## src/rtl/perceptron_pkg.sv

```systemverilog
// Shared types and helpers for the trainable perceptron classifier.
package perceptron_pkg;

    typedef enum logic [1:0] {
        ST_IDLE   = 2'd0,
        ST_ACCUM  = 2'd1,
        ST_DECIDE = 2'd2,
        ST_UPDATE = 2'd3
    } state_t;

    // Accumulator width wide enough that N_IN weights plus the bias never overflow.
    function automatic int unsigned acc_width(input int unsigned n_in, input int unsigned w_w);
        return w_w + int'($clog2(n_in + 1));
    endfunction

    // Signed w_w-bit value stepped by +1 or -1, clamped to the representable range.
    function automatic int sat_add(input int value, input logic up, input int w_w);
        int lo;
        int hi;
        int r;
        lo = -(2 ** (w_w - 1));
        hi = (2 ** (w_w - 1)) - 1;
        r  = up ? (value + 1) : (value - 1);
        if (r > hi) r = hi;
        if (r < lo) r = lo;
        return r;
    endfunction

endpackage

```

## src/rtl/perceptron_weight_bank.sv

```systemverilog
// Weight and bias storage: write port, indexed weight read, parallel saturating update.
module perceptron_weight_bank
    import perceptron_pkg::*;
#(
    parameter int unsigned N_IN   = 8,
    parameter int unsigned W_W    = 8,
    parameter int          W_INIT = 0,
    localparam int unsigned ADDR_W = $clog2(N_IN + 1),
    localparam int unsigned IDX_W  = $clog2(N_IN)
) (
    input  logic                     clk,
    input  logic                     rst_n,
    input  logic                     wr_en,
    input  logic [ADDR_W-1:0]        wr_addr,
    input  logic signed [W_W-1:0]    wr_data,
    input  logic [IDX_W-1:0]         rd_idx,
    output logic signed [W_W-1:0]    rd_data_c,
    output logic signed [W_W-1:0]    bias_c,
    input  logic                     upd_en,
    input  logic [N_IN-1:0]          upd_mask,
    input  logic                     upd_up
);

    // Entries 0..N_IN-1 are the weights, entry N_IN is the bias.
    logic signed [W_W-1:0] w [N_IN+1];
    logic [N_IN:0]         upd_sel_c;

    assign upd_sel_c = {1'b1, upd_mask};

    // Register update: reset, then host write, then learning step (never concurrent with a write).
    always_ff @(posedge clk) begin
        for (int i = 0; i < int'(N_IN) + 1; i++) begin
            if (!rst_n) begin
                w[i] <= W_W'(W_INIT);
            end else if (wr_en && (wr_addr == ADDR_W'(i))) begin
                w[i] <= wr_data;
            end else if (upd_en && upd_sel_c[i]) begin
                w[i] <= W_W'(sat_add(int'(w[i]), upd_up, int'(W_W)));
            end
        end
    end

    // Weight selected by the accumulation index.
    always_comb begin
        rd_data_c = w[0];
        for (int i = 1; i < int'(N_IN); i++) begin
            if (rd_idx == IDX_W'(i)) rd_data_c = w[i];
        end
    end

    assign bias_c = w[N_IN];

endmodule

```

## src/rtl/perceptron_learn.sv

```systemverilog
// Start/done perceptron core: serial MAC over binary inputs, threshold decision, optional learning step.
module perceptron_learn
    import perceptron_pkg::*;
#(
    parameter int unsigned N_IN   = 8,
    parameter int unsigned W_W    = 8,
    parameter int          W_INIT = 0,
    localparam int unsigned ADDR_W = $clog2(N_IN + 1),
    localparam int unsigned ACC_W  = acc_width(N_IN, W_W)
) (
    input  logic                     clk,
    input  logic                     rst_n,
    input  logic [N_IN-1:0]          x_in,
    input  logic                     start,
    input  logic                     train,
    input  logic                     target,
    input  logic                     wr_en,
    input  logic [ADDR_W-1:0]        wr_addr,
    input  logic signed [W_W-1:0]    wr_data,
    output logic                     busy,
    output logic                     done,
    output logic                     classification,
    output logic signed [ACC_W-1:0]  sum_out
);

    localparam int unsigned IDX_W = $clog2(N_IN);

    state_t                  state;
    logic [IDX_W-1:0]        idx;
    logic signed [ACC_W-1:0] acc;
    logic [N_IN-1:0]         x_q;
    logic                    train_q;
    logic                    target_q;

    logic signed [W_W-1:0]   rd_data_c;
    logic signed [W_W-1:0]   bias_c;
    logic signed [ACC_W-1:0] sum_c;
    logic                    decision_c;
    logic                    wr_en_c;
    logic                    upd_en_c;

    // Host writes only land while idle; the learning step fires in UPDATE.
    assign wr_en_c    = wr_en && (state == ST_IDLE);
    assign upd_en_c   = (state == ST_UPDATE);
    assign sum_c      = acc + ACC_W'(bias_c);
    assign decision_c = ~sum_c[ACC_W-1];

    perceptron_weight_bank #(
        .N_IN   (N_IN),
        .W_W    (W_W),
        .W_INIT (W_INIT)
    ) u_bank (
        .clk       (clk),
        .rst_n     (rst_n),
        .wr_en     (wr_en_c),
        .wr_addr   (wr_addr),
        .wr_data   (wr_data),
        .rd_idx    (idx),
        .rd_data_c (rd_data_c),
        .bias_c    (bias_c),
        .upd_en    (upd_en_c),
        .upd_mask  (x_q),
        .upd_up    (target_q)
    );

    // Transaction FSM with registered status and result outputs.
    always_ff @(posedge clk) begin
        if (!rst_n) begin
            state          <= ST_IDLE;
            idx            <= '0;
            acc            <= '0;
            x_q            <= '0;
            train_q        <= 1'b0;
            target_q       <= 1'b0;
            busy           <= 1'b0;
            done           <= 1'b0;
            classification <= 1'b0;
            sum_out        <= '0;
        end else begin
            done <= 1'b0;
            case (state)
                ST_IDLE: begin
                    if (start) begin
                        x_q      <= x_in;
                        train_q  <= train;
                        target_q <= target;
                        acc      <= '0;
                        idx      <= '0;
                        busy     <= 1'b1;
                        state    <= ST_ACCUM;
                    end
                end
                ST_ACCUM: begin
                    if (x_q[idx]) acc <= acc + ACC_W'(rd_data_c);
                    if (idx == IDX_W'(N_IN - 1)) begin
                        idx   <= '0;
                        state <= ST_DECIDE;
                    end else begin
                        idx <= idx + IDX_W'(1);
                    end
                end
                ST_DECIDE: begin
                    classification <= decision_c;
                    sum_out        <= sum_c;
                    if (train_q && (decision_c != target_q)) begin
                        state <= ST_UPDATE;
                    end else begin
                        done  <= 1'b1;
                        busy  <= 1'b0;
                        state <= ST_IDLE;
                    end
                end
                ST_UPDATE: begin
                    done  <= 1'b1;
                    busy  <= 1'b0;
                    state <= ST_IDLE;
                end
                default: begin
                    busy  <= 1'b0;
                    state <= ST_IDLE;
                end
            endcase
        end
    end

endmodule

```

## config.mk

```make
export PLATFORM = ihp-sg13g2
export DESIGN_NAME = perceptron_learn
export DESIGN_NICKNAME = d
export VERILOG_FILES = /design/src/rtl/perceptron_pkg.sv /design/src/rtl/perceptron_weight_bank.sv /design/src/rtl/perceptron_learn.sv
export SDC_FILE = /design/constraint.sdc
export NUM_CORES = 1
export LEC_CHECK = 0
export BUFFER_PORTS_ARGS = -buffer_cell sg13g2_buf_2
export CAP_MARGIN = 15
export CORE_ASPECT_RATIO = 1.5
export CORE_MARGIN = 17
export CORE_UTILIZATION = 63
export CTS_CLUSTER_DIAMETER = 50
export DETAILED_ROUTE_END_ITERATION = 10
export PLACE_DENSITY = 0.83
export SETUP_SLACK_MARGIN = 0.3
export SLEW_MARGIN = 20
export SYNTH_ARGS = -nofsm -noshare
export SYNTH_HDL_FRONTEND = slang
export SYNTH_SLANG_ARGS = --single-unit
```

## constraint.sdc

```tcl
create_clock -name clk -period 2.7 [get_ports clk]
set_clock_uncertainty 0.05 [all_clocks]
set_input_delay 0.27 -clock clk [delete_from_list [all_inputs] [get_ports clk]]
set_output_delay 0.27 -clock clk [all_outputs]
set_load 0.01 [all_outputs]
```

==> metrics.txt, run 1 <==
vias per inst about 6.6; total negative slack 0 ns; Synth Register Bits about 110; Hold Worst Slack 0.03737 ns; Main synth FF type dfrbpq_1; PD cells roughly 280 nW/um^2; Routed Antenna Nets 0; H-tree Lvls 5; Placer Congestion 0.5018; layout overhead on the synthesized area 15.41%; final setup vio count 0; PortBufs 40; Die Area 38440 sq um; initial core utilization 0.6478; clk sink count 114; Metal4 routed WL 4563 um; Vias 9530; fin crit share 0.8580; fmax roughly 0.43 GHz; WL Metal3 13890 um; critical path capture point type flop; share of cells above drive strength 1 0.07227; outcome complete, but fails checks; drt drc 0; Min-Delay Path Class in -> reg; Final WS setup 0.3835 ns; Mapped Area 16430 sq um; Slew @ Worst Pin 0.5577 ns; vias in the first global route 8628; Leak 512.3 nW; all-layer global routing usage 0.1292; CTS clk-pin slew, worst paths 0.02 ns; WL/cell 26.07 um; Finished Layout Cells 1439; fin crit period between 2 and 2.5 ns; chip height 231.8 um; initial antenna violation count 0; Syn Inst Count around 1300; Crit Path Category reg -> reg; Rows 51; Nets 1453; Core Area 25350 sq um; register area share after synthesis 0.3401; DR iter-0 viols 804; Skew-Pair Late Insertion Delay 0.37 ns; CTS Buffer Depth 3; # Max-Cap Violations 0; critical path launch point type flop; CTS Buf Count 49; Die X 165.8 um; CTS tree built; ANT cells 0; Ys Warns 1; critical path fanouts, max 6; unrepaired setup endpoints after global routing yes; fin. max-slew vios 0; max-fanout violation count 1; Metal2 WL 18960 um; largest net degree at the start of global routing 17; library cells used by synthesis 35; Hold Fails Final Rpt 0; failing checks max-fanout violations; drt first pass iters 5; WP data required 2.87 ns; placed cells about 1400; syn_area_per_cell about 13 sq um; Critical Path AT 2.49 ns; Slew headroom 0.7776; Overflow after GRT 0; first-pass GRT wire length around 58000 um; Peak VDD IR 7.340 mV; fillcell total 1180; CTS Root Cell buf_8; dpl hpwl 28160 um; Routed WL 37510 um; Tap Count 0; I/O pin total 41; DP Worst Slack 0.3535 ns
cells in the mapped netlist (all sizes together) (2+ instances only):
cell	number	area (sq um)
buf	134	1052
nand2	134	972.5
o21ai	127	1152
dfrbpq	114	5585
nor2	113	820.1
a22oi	101	1096
a21oi	85	771.1
xnor2	78	1132
inv	53	288.5
nor3	53	488.1
and2	48	435.5
nor2b	29	266.7
nand2b	28	254.0
a21o	27	342.9
nand3	25	226.8
mux2	20	362.9
a221oi	19	275.8
or2	17	154.2
nand3b	12	152.4
and3	8	101.6
nor4	7	87.09
mux4	6	228.6
nand4	5	54.43
xor2	4	58.06
and4	2	29.03
report_power, final:
group          switching, mW  internal, mW  total, mW
registers             0.0377          2.33       2.37
logic                  0.251         0.163      0.414
clock network          0.721          1.77       2.49
total                   1.01          4.27       5.27
cell type report:
cell class | instances | area (sq um) | area share
clock buffer | 49 | 1504 | 0.07935
clock inverter | 14 | 76.20 | 0.004020
inverter | 53 | 288.5 | 0.01522
multi-input combinational | 950 | 9500 | 0.5011
sequential | 114 | 5590 | 0.2949
tie | 114 | 827.4 | 0.04364
timing repair buffer | 145 | 1170 | 0.06173
state kept, by name (all words and copies together) (netlist names):
name            flops
done                1
acc                12
classification      1
target_q            1
x_q                 8
train_q             1
sum_out            12
state               2
u_bank.w           72
idx                 3
busy                1
routing by layer:
metal / GRT usage / share of wire / vias to the layer above
Metal4: 0.02082 / 0.12 / 14
Metal2: 0.3559 / 0.51 / 4332
Metal3: 0.1669 / 0.37 / 544
Metal5: 0 / 0.0026 / -
Metal1: - / - / 4640
per-stage QoR:
step	cell area [sq um]	util	total power, mW
3_3_place_gp	17260	0.6809	2.768
3_5_place_dp	17260	0.6809	2.779
6_report	18960	0.7477	5.275
4_1_cts	18850	0.7433	5.264
5_1_grt	18960	0.7477	5.420
2_1_floorplan	17250	-	2.680
final timing paths:
path,cells past startpoint,to,start,slack (ns)
worst max-delay path,13,state[0],u_bank.w[8][1],0.38
worst min-delay path,3,x_q[0],x_in[0],0.04
worst max register to register,13,state[0],u_bank.w[8][1],0.38
worst min register to register,2,sum_out[10],sum_out[10],0.24
cell usage in the layout (no fill, tap or decap), types with 4 or more instances in the layout:
cell type    n
buf_8       34
nor2_1     113
dfrbpq_1   111
nand2_1    134
a22oi_1    101
buf_2       46
nand3_1     25
or2_1       17
nor4_1       6
a21o_1      27
nor3_1      51
nand2b_1    28
a21oi_1     85
xor2_1       4
nand3b_1    12
nor2b_1     28
buf_1       96
tiehi      114
inv_1       67
a221oi_1    19
mux2_1      20
and3_1       7
and2_1      48
xnor2_1     78
buf_16      16
mux4_1       6
nand4_1      5
o21ai_1    127
worst max-delay path, stage by stage (launching register included):
cell and delay, ns:
dfrbpq_1 0.25, buf_1 0.16, a21oi_1 0.07, a221oi_1 0.17, buf_1 0.13, o21ai_1 0.06, o21ai_1 0.11, a221oi_1 0.15
nor4_2 0.22, mux2_1 0.22, xnor2_1 0.11, xnor2_1 0.12, nand3b_1 0.19, o21ai_1 0.16
what timing repair did:
item | CTS | global route
setup buffers | 0 | 6
pin swaps | 0 | 10
gates cloned | 0 | 0
resized for setup | 1 | 10
hold endpoints to repair | 0 | 2
hold buffers | 0 | 2
endpoints found under the setup margin | 1 | 12
cell families (layout without fill, tap and decap cells):
family                    after synthesis  in the layout  share of synthesized area
AOI/OAI and AO/OA                     359            359                     0.2215
xor gates and xnor gates               82             82                    0.07248
buffers and inverters                 187            261                    0.08165
DFF                                   114            114                     0.3401
muxes                                  26             26                    0.03602
other                                   1            114                  0.0004419
and+or+nand+nor                       483            483                     0.2478
Power figures use the tool's default switching activity.
==> inputs of run 2 (changes only) <==
--- a/config.mk
+++ b/config.mk
@@ -9,10 +9,10 @@
 export CAP_MARGIN = 15
 export CORE_ASPECT_RATIO = 1.5
 export CORE_MARGIN = 17
-export CORE_UTILIZATION = 63
+export CORE_UTILIZATION = 65
 export CTS_CLUSTER_DIAMETER = 50
 export DETAILED_ROUTE_END_ITERATION = 10
-export PLACE_DENSITY = 0.83
+export PLACE_DENSITY = 0.85
 export SETUP_SLACK_MARGIN = 0.3
 export SLEW_MARGIN = 20
 export SYNTH_ARGS = -nofsm -noshare
==> constraint.sdc (replaced) <==
create_clock -name clk -period 3 [get_ports clk]
set_clock_uncertainty 0.05 [all_clocks]
set_input_delay 0.3 -clock clk [delete_from_list [all_inputs] [get_ports clk]]
set_output_delay 0.3 -clock clk [all_outputs]
set_load 0.01 [all_outputs]
==> metrics.txt, run 2 (synthesized netlist as in run 1, its figures left out) <==
all-layer global routing usage 0.1374 (+0.008188); fin crit period 2.595 ns (+0.2787 ns); failing checks max-fanout violations; most common cell after layout, fill and taps aside nand2_1; fin. max-slew vios 0 (unchanged); critical path capture point type flop; crit-path max cell delay 0.25 ns (about the same); hold path depth 3 (unchanged); dpl hpwl 28720 um (+2.0%); DR iter-0 viols 939 (+17%); Core Area 24890 sq um (-1.8%); Placer Congestion 0.5318 (+6.0%); WP data required 3.19 ns (+0.32 ns); I/O pin total 41 (unchanged); vias in the first global route 8671 (+0.50%); PortBufs 40 (unchanged); Routed WL 37840 um (+0.87%); internal power 3.833 mW (-10%); vias per inst 6.740 (+1.8%); first-pass GRT wire length 59110 um (+2.5%); sequential fraction of design power 0.450 (about the same); Routed Antenna Nets 0 (unchanged); Critical Path AT 2.79 ns (+0.30 ns); chip height 228.7 um (-1.3%); Biggest register u_bank.w; final setup vio count 0 (unchanged); Post-DP Area 17210 sq um (-0.29%); multi-input logic area 9493 sq um (about the same); drt first pass iters 5 (unchanged); CTS clk-pin slew, worst paths 0.02 ns (about the same); leading registers by flop count u_bank.w: 72 flops, acc: 12 flops, sum_out: 12 flops; outcome complete, but fails checks; Leak 494.2 nW (-3.5%); Peak VDD IR 7.696 mV (+4.9%); max reg flops 72 (unchanged); Crit Path Category reg -> reg; reg2reg path depth 15 (+2); CTS Root Cell buf_8; WL/cell 26.48 um (+1.6%); fmax 0.3853 GHz (-11%); drt drc 0 (unchanged); Comb pwr share 0.078 (about the same); Layout Cell Area excl Fill 18830 sq um (-0.66%); PD cells 251.6 nW/um^2 (-9.6%); Design Power 4.738 mW (-10%); share of cells above drive strength 1 0.06648 (-0.005792); Tap Count 0 (unchanged); layout overhead on the synthesized area 14.65%; Min-Delay Path Class in -> reg; switching fraction of total power 0.1908 (-0.0005410); Register Area 5585 sq um (about the same); Slew headroom 0.8172 (+0.03960); Critical Path, Cell by Cell buf_1 > buf_1 > buf_1 > nand2b_1 > a21o_1 > nand4_1 > a221oi_1 > o21ai_1 > nor2_1 > o21ai_1 > nor3_2 > buf_1 > mux2_1 > nor4_1 > nand3b_1; initial antenna violation count 0 (unchanged); unrepaired setup endpoints after global routing no; most frequent cells in the layout nand2_1, o21ai_1, dfrbpq_1, tiehi, nor2_1; Rows 51 (unchanged); # Max-Cap Violations 0 (unchanged); ANT cells 0 (unchanged); Nets 1443 (-0.69%); critical path launch point type flop; fin crit share 0.8651 (+0.007095); max-fanout violation count 1 (unchanged); Clock power frac 0.472 (about the same); total negative slack 0 ns (unchanged); Die X 163.8 um (-1.2%); Overflow after GRT 0 (unchanged); initial core utilization 0.6599 (+0.01204); critical path fanouts, max 8 (+2); Hold Fails Final Rpt 0 (unchanged); Vias 9632 (+1.1%); Slowest cell on crit path dfrbpq_1; H-tree Lvls 5 (unchanged); clk sink count 114 (unchanged); Skew-Pair Late Insertion Delay 0.37 ns (about the same); CTS Buf Count 49 (unchanged); Slew @ Worst Pin 0.4585 ns (-0.09928 ns); Die Area 37460 sq um (-2.5%); CTS Buffer Depth 3 (unchanged); most used cell, CP buf_1; CTS tree built; largest net degree at the start of global routing 17 (unchanged); P_sw 0.9038 mW (-10%); fillcell total 1135 (-3.8%)
[run 2: cell count changes in the layout (fill, tap and decap cells not counted), sizes merged]
cell,before,now
dlygate4sd3,2,0
buf,192,184
[run 2: stage by stage]
step / setup WS [ns] / utilization / std cells / hold WS, ns
after floorplan: 0.9768 / - / 1365 / 0.2278
after global placement: 0.6582 / 0.6915 / 1361 / 0.2264
after detailed placement: 0.5382 / 0.6915 / 1361 / 0.2303
after CTS: 0.5022 / 0.7550 / 1424 / 0.03886
after global routing: 0.2990 / 0.7565 / 1429 / 0.02840
final: 0.4048 / 0.7565 / 1429 / 0.05455
[run 2: worst max-delay path, delay by kind of cell, from the launching register on]
family,cells,cell delay (ns)
flip-flops,1,0.25
AND/OR/NAND/NOR,6,0.79
multiplexers,1,0.17
AO/OA/AOI/OAI,4,0.60
buffers and inverters,4,0.61
[run 2: worst paths after layout]
check,from,slack [ns],to
hold / removal,train,0.05,train_q
hold reg to reg,sum_out[10],0.24,sum_out[10]
setup reg to reg,idx[1],0.40,acc[8]
setup / recovery,idx[1],0.40,acc[8]
[run 2: layout make-up]
type	count	area share
Tie cell	114	0.04393
Inverter	53	0.01532
Timing Repair Buffer	135	0.05617
Sequential cell	114	0.2966
Clock buffer	49	0.07987
Clock inverter	14	0.004047
Multi-Input combinational cell	950	0.5041
[run 2: layer usage]
layer / routed length (um) / global-route usage / vias up
Metal5: 67 / 0.00009630 / -
Metal4: 4734 / 0.01203 / 15
Metal3: 13410 / 0.1697 / 670
Metal2: 19630 / 0.3933 / 4313
Metal1: - / - / 4634
[run 2: power groups by stage]
stage | Sequential, mW | Combinational (mW) | Clock [mW]
final | 2.13 | 0.368 | 2.24
after global routing | 2.14 | 0.405 | 2.32
after CTS | 2.13 | 0.357 | 2.24
after detailed placement | 2.15 | 0.352 | 0
after global placement | 2.15 | 0.342 | 0
after floorplan | 2.12 | 0.288 | 0
[run 2: what timing repair did]
item	4_1_cts	5_1_grt
setup buffers	0	5
endpoints found under the setup margin	0	5
hold buffers	0	0
hold endpoints to repair	0	0
gates resized for setup	0	0
==> inputs of run 3 (changes only) <==
--- a/config.mk
+++ b/config.mk
@@ -12,9 +12,11 @@
 export CORE_UTILIZATION = 65
 export CTS_CLUSTER_DIAMETER = 50
 export DETAILED_ROUTE_END_ITERATION = 10
-export PLACE_DENSITY = 0.85
+export PLACE_DENSITY = 0.84
 export SETUP_SLACK_MARGIN = 0.3
 export SLEW_MARGIN = 20
 export SYNTH_ARGS = -nofsm -noshare
 export SYNTH_HDL_FRONTEND = slang
+export SYNTH_HIERARCHICAL = 1
 export SYNTH_SLANG_ARGS = --single-unit
+export TNS_END_PERCENT = 100
==> metrics.txt, run 3 <==
CTS clk-pin slew, worst paths 0.03 ns (about the same); leading registers by flop count u_bank/w: 72 flops, acc: 12 flops, sum_out: 12 flops; Hold Fails Final Rpt 0 (unchanged); DP Worst Slack 0.6028 ns (+0.06468 ns); WL/cell 27.86 um (+5.2%); switching fraction of total power 0.2035 (+0.01276); fillcell total 1285 (+13%); register area share after synthesis 0.3039 (-0.03621); share of cells above drive strength 1 0.07844 (+0.01196); WP data required 3.16 ns (-0.03 ns); Synth top area share 0.3039 (-0.03621); fin crit share 0.8204 (-0.04464); drt drc 0 (unchanged); Die Area 41110 sq um (+9.7%); Clock power frac 0.466 (-0.006); Skew-Pair Late Insertion Delay 0.38 ns (about the same); layout overhead on the synthesized area 10.76%; Nets 1582 (+9.6%); outcome complete, but fails checks; Critical Path AT 2.62 ns (-0.17 ns); fmax 0.4063 GHz (+5.4%); critical path fanouts, max 8 (unchanged); initial core utilization 0.6707 (+0.01082); Overflow after GRT 0 (unchanged); setup bufs post-CTS 0 (unchanged); Leak 550.6 nW (+11%); first-pass GRT wire length 67830 um (+15%); Core Area 27410 sq um (+10%); Design Power 4.861 mW (+2.6%); CTS Root Cell buf_8; sequential fraction of design power 0.445 (-0.005); most common cell after layout, fill and taps aside nand2_1; Final WS setup 0.5387 ns (+0.1339 ns); Routed WL 43690 um (+15%); Ys Warns 4 (+3); Rows 53 (+3.9%); area leader, netlist dfrbpq_1; Synth Register Bits 114 (unchanged); Biggest register u_bank/w; max-fanout violation count 1 (unchanged); PD cells 238.7 nW/um^2 (-5.1%); Slew headroom 0.7556 (-0.06158); max reg flops 72 (unchanged); Crit Path Category reg -> reg; Min-Delay Path Class in -> reg; Peak VDD IR 9.627 mV (+25%); cts hold-fix bufs 0 (unchanged); dpl hpwl 33130 um (+15%); Layout Cell Area excl Fill 20360 sq um (+8.1%); I/O pin total 41 (unchanged); most frequent cells in the layout nand2_1, o21ai_1, dfrbpq_1, tiehi, a21oi_1; vias in the first global route 9994 (+15%); Post-DP Area 18780 sq um (+9.1%); Placer Congestion 0.5544 (+4.2%); fin. max-slew vios 0 (unchanged); Slew @ Worst Pin 0.6129 ns (+0.1544 ns); H-tree Lvls 5 (unchanged); drt first pass iters 5 (unchanged); CTS Buf Count 49 (unchanged); unrepaired setup endpoints after global routing no; count leader, synth nand2_1; library cells used by synthesis 43 (+23%); internal power 3.871 mW (+0.98%); PortBufs 40 (unchanged); Syn Inst Count 1402 (+12%); chip height 240.0 um (+4.9%); largest net degree at the start of global routing 17 (unchanged); failing checks max-fanout violations; initial antenna violation count 0 (unchanged); critical path capture point type flop; Resized Gates After CTS 0 (unchanged); Area contributors post-synth dfrbpq_1, o21ai_1, nand2_1, a21oi_1, a22oi_1; CTS tree built; all-layer global routing usage 0.1421 (+0.004695); Main synth FF type dfrbpq_1; clk sink count 114 (unchanged); ANT cells 0 (unchanged); total negative slack 0 ns (unchanged); Routed Antenna Nets 0 (unchanged); final setup vio count 0 (unchanged); Mapped Area 18380 sq um (+12%); critical path launch point type flop; fin crit period 2.461 ns (-0.1339 ns); DR iter-0 viols 1168 (+24%); vias per inst 7.107 (+5.4%); Vias 11140 (+16%); multi-input logic area 10850 sq um (+14%); # Max-Cap Violations 0 (unchanged); CTS Buffer Depth 3 (unchanged); utilization after layout 0.7429 (-0.01367); Synth top cells by count nand2_1, o21ai_1, dfrbpq_1; Tap Count 0 (unchanged); P_sw 0.9893 mW (+9.5%); Register Area 5585 sq um (unchanged); Die X 171.3 um (+4.6%); Comb pwr share 0.089 (+0.011); syn_area_per_cell 13.11 sq um (about the same)
==> run 3: changes by cell type after synthesis, moves of 14 or more <==
cell | before | now
xnor2_1 | 78 | 33
buf_1 | 121 | 80
nand4_1 | 5 | 36
buf_2 | 10 | 38
a21oi_1 | 85 | 112
buf_4 | 1 | 27
a22oi_1 | 101 | 77
nand3_1 | 25 | 48
and3_1 | 8 | 24
inv_1 | 53 | 69
o21ai_1 | 127 | 143
and2_1 | 48 | 34
nor2_1 | 113 | 99
==> run 3: cell type report <==
| cell class | instances | share of cell area |
|---|---|---|
| clock buffer | 49 | 0.07388 |
| timing repair buffer | 146 | 0.05588 |
| clock inverter | 14 | 0.003743 |
| tie | 114 | 0.04064 |
| multi-input combinational | 1061 | 0.5327 |
| inverter | 70 | 0.01880 |
| sequential | 114 | 0.2743 |
==> run 3: final timing paths <==
kind,startpoint,to,slack [ns],cells past startpoint
setup / recovery,idx[0],acc[10],0.54,13
hold / removal,x_in[6],x_q[6],0.04,3
hold reg to reg,sum_out[10],sum_out[10],0.24,2
setup reg to reg,idx[0],acc[10],0.54,13
==> run 3: cells by family (layout without fill, tap and decap cells) <==
group           Yosys count  after routing  share of synthesized area
mux                      37             37                    0.04768
other cells               2            114                  0.0007898
xor+xnor                 41             41                    0.03238
compound gates          368            368                     0.1983
simple gates            615            615                     0.3117
buf+inv                 225            279                     0.1053
flops                   114            114                     0.3039
==> run 3: critical path, cell delays in order (launching register included) <==
cell      delay (ns)
dfrbpq_1        0.25
buf_1           0.26
buf_2           0.21
mux4_1          0.25
o21ai_1         0.10
o21ai_1         0.16
nor3_1          0.14
a21oi_1         0.10
and2_1          0.11
a21oi_2         0.16
or2_1           0.15
o21ai_1         0.10
or2_1           0.13
a221oi_1        0.13
==> run 3: routing by layer <==
layer   vias to the layer above  share of wire  GRT usage  wire (um)
Metal5                        -         0.0044          0        191
Metal4                       34           0.14    0.02249       6275
Metal3                      859           0.36     0.1822      15940
Metal2                     5031           0.49     0.3860      21280
Metal1                     5220              -          -          -
==> run 3: metrics by stage <==
stage                     instances  hold WS [ns]
after floorplan                1514        0.2276
after global placement         1505        0.2256
after detailed placement       1505        0.2368
after CTS                      1568       0.02804
after global routing           1568       0.01263
final                          1568       0.04383
==> run 3: power groups by stage <==
| stage | Clock (mW) | Sequential (mW) | Combinational, mW |
|---|---|---|---|
| floorplan | 0 | 2.14 | 0.368 |
| CTS | 2.26 | 2.16 | 0.421 |
| global route | 2.34 | 2.17 | 0.476 |
| global placement | 0 | 2.18 | 0.406 |
| detailed placement | 0 | 2.18 | 0.415 |
| finish | 2.26 | 2.16 | 0.434 |
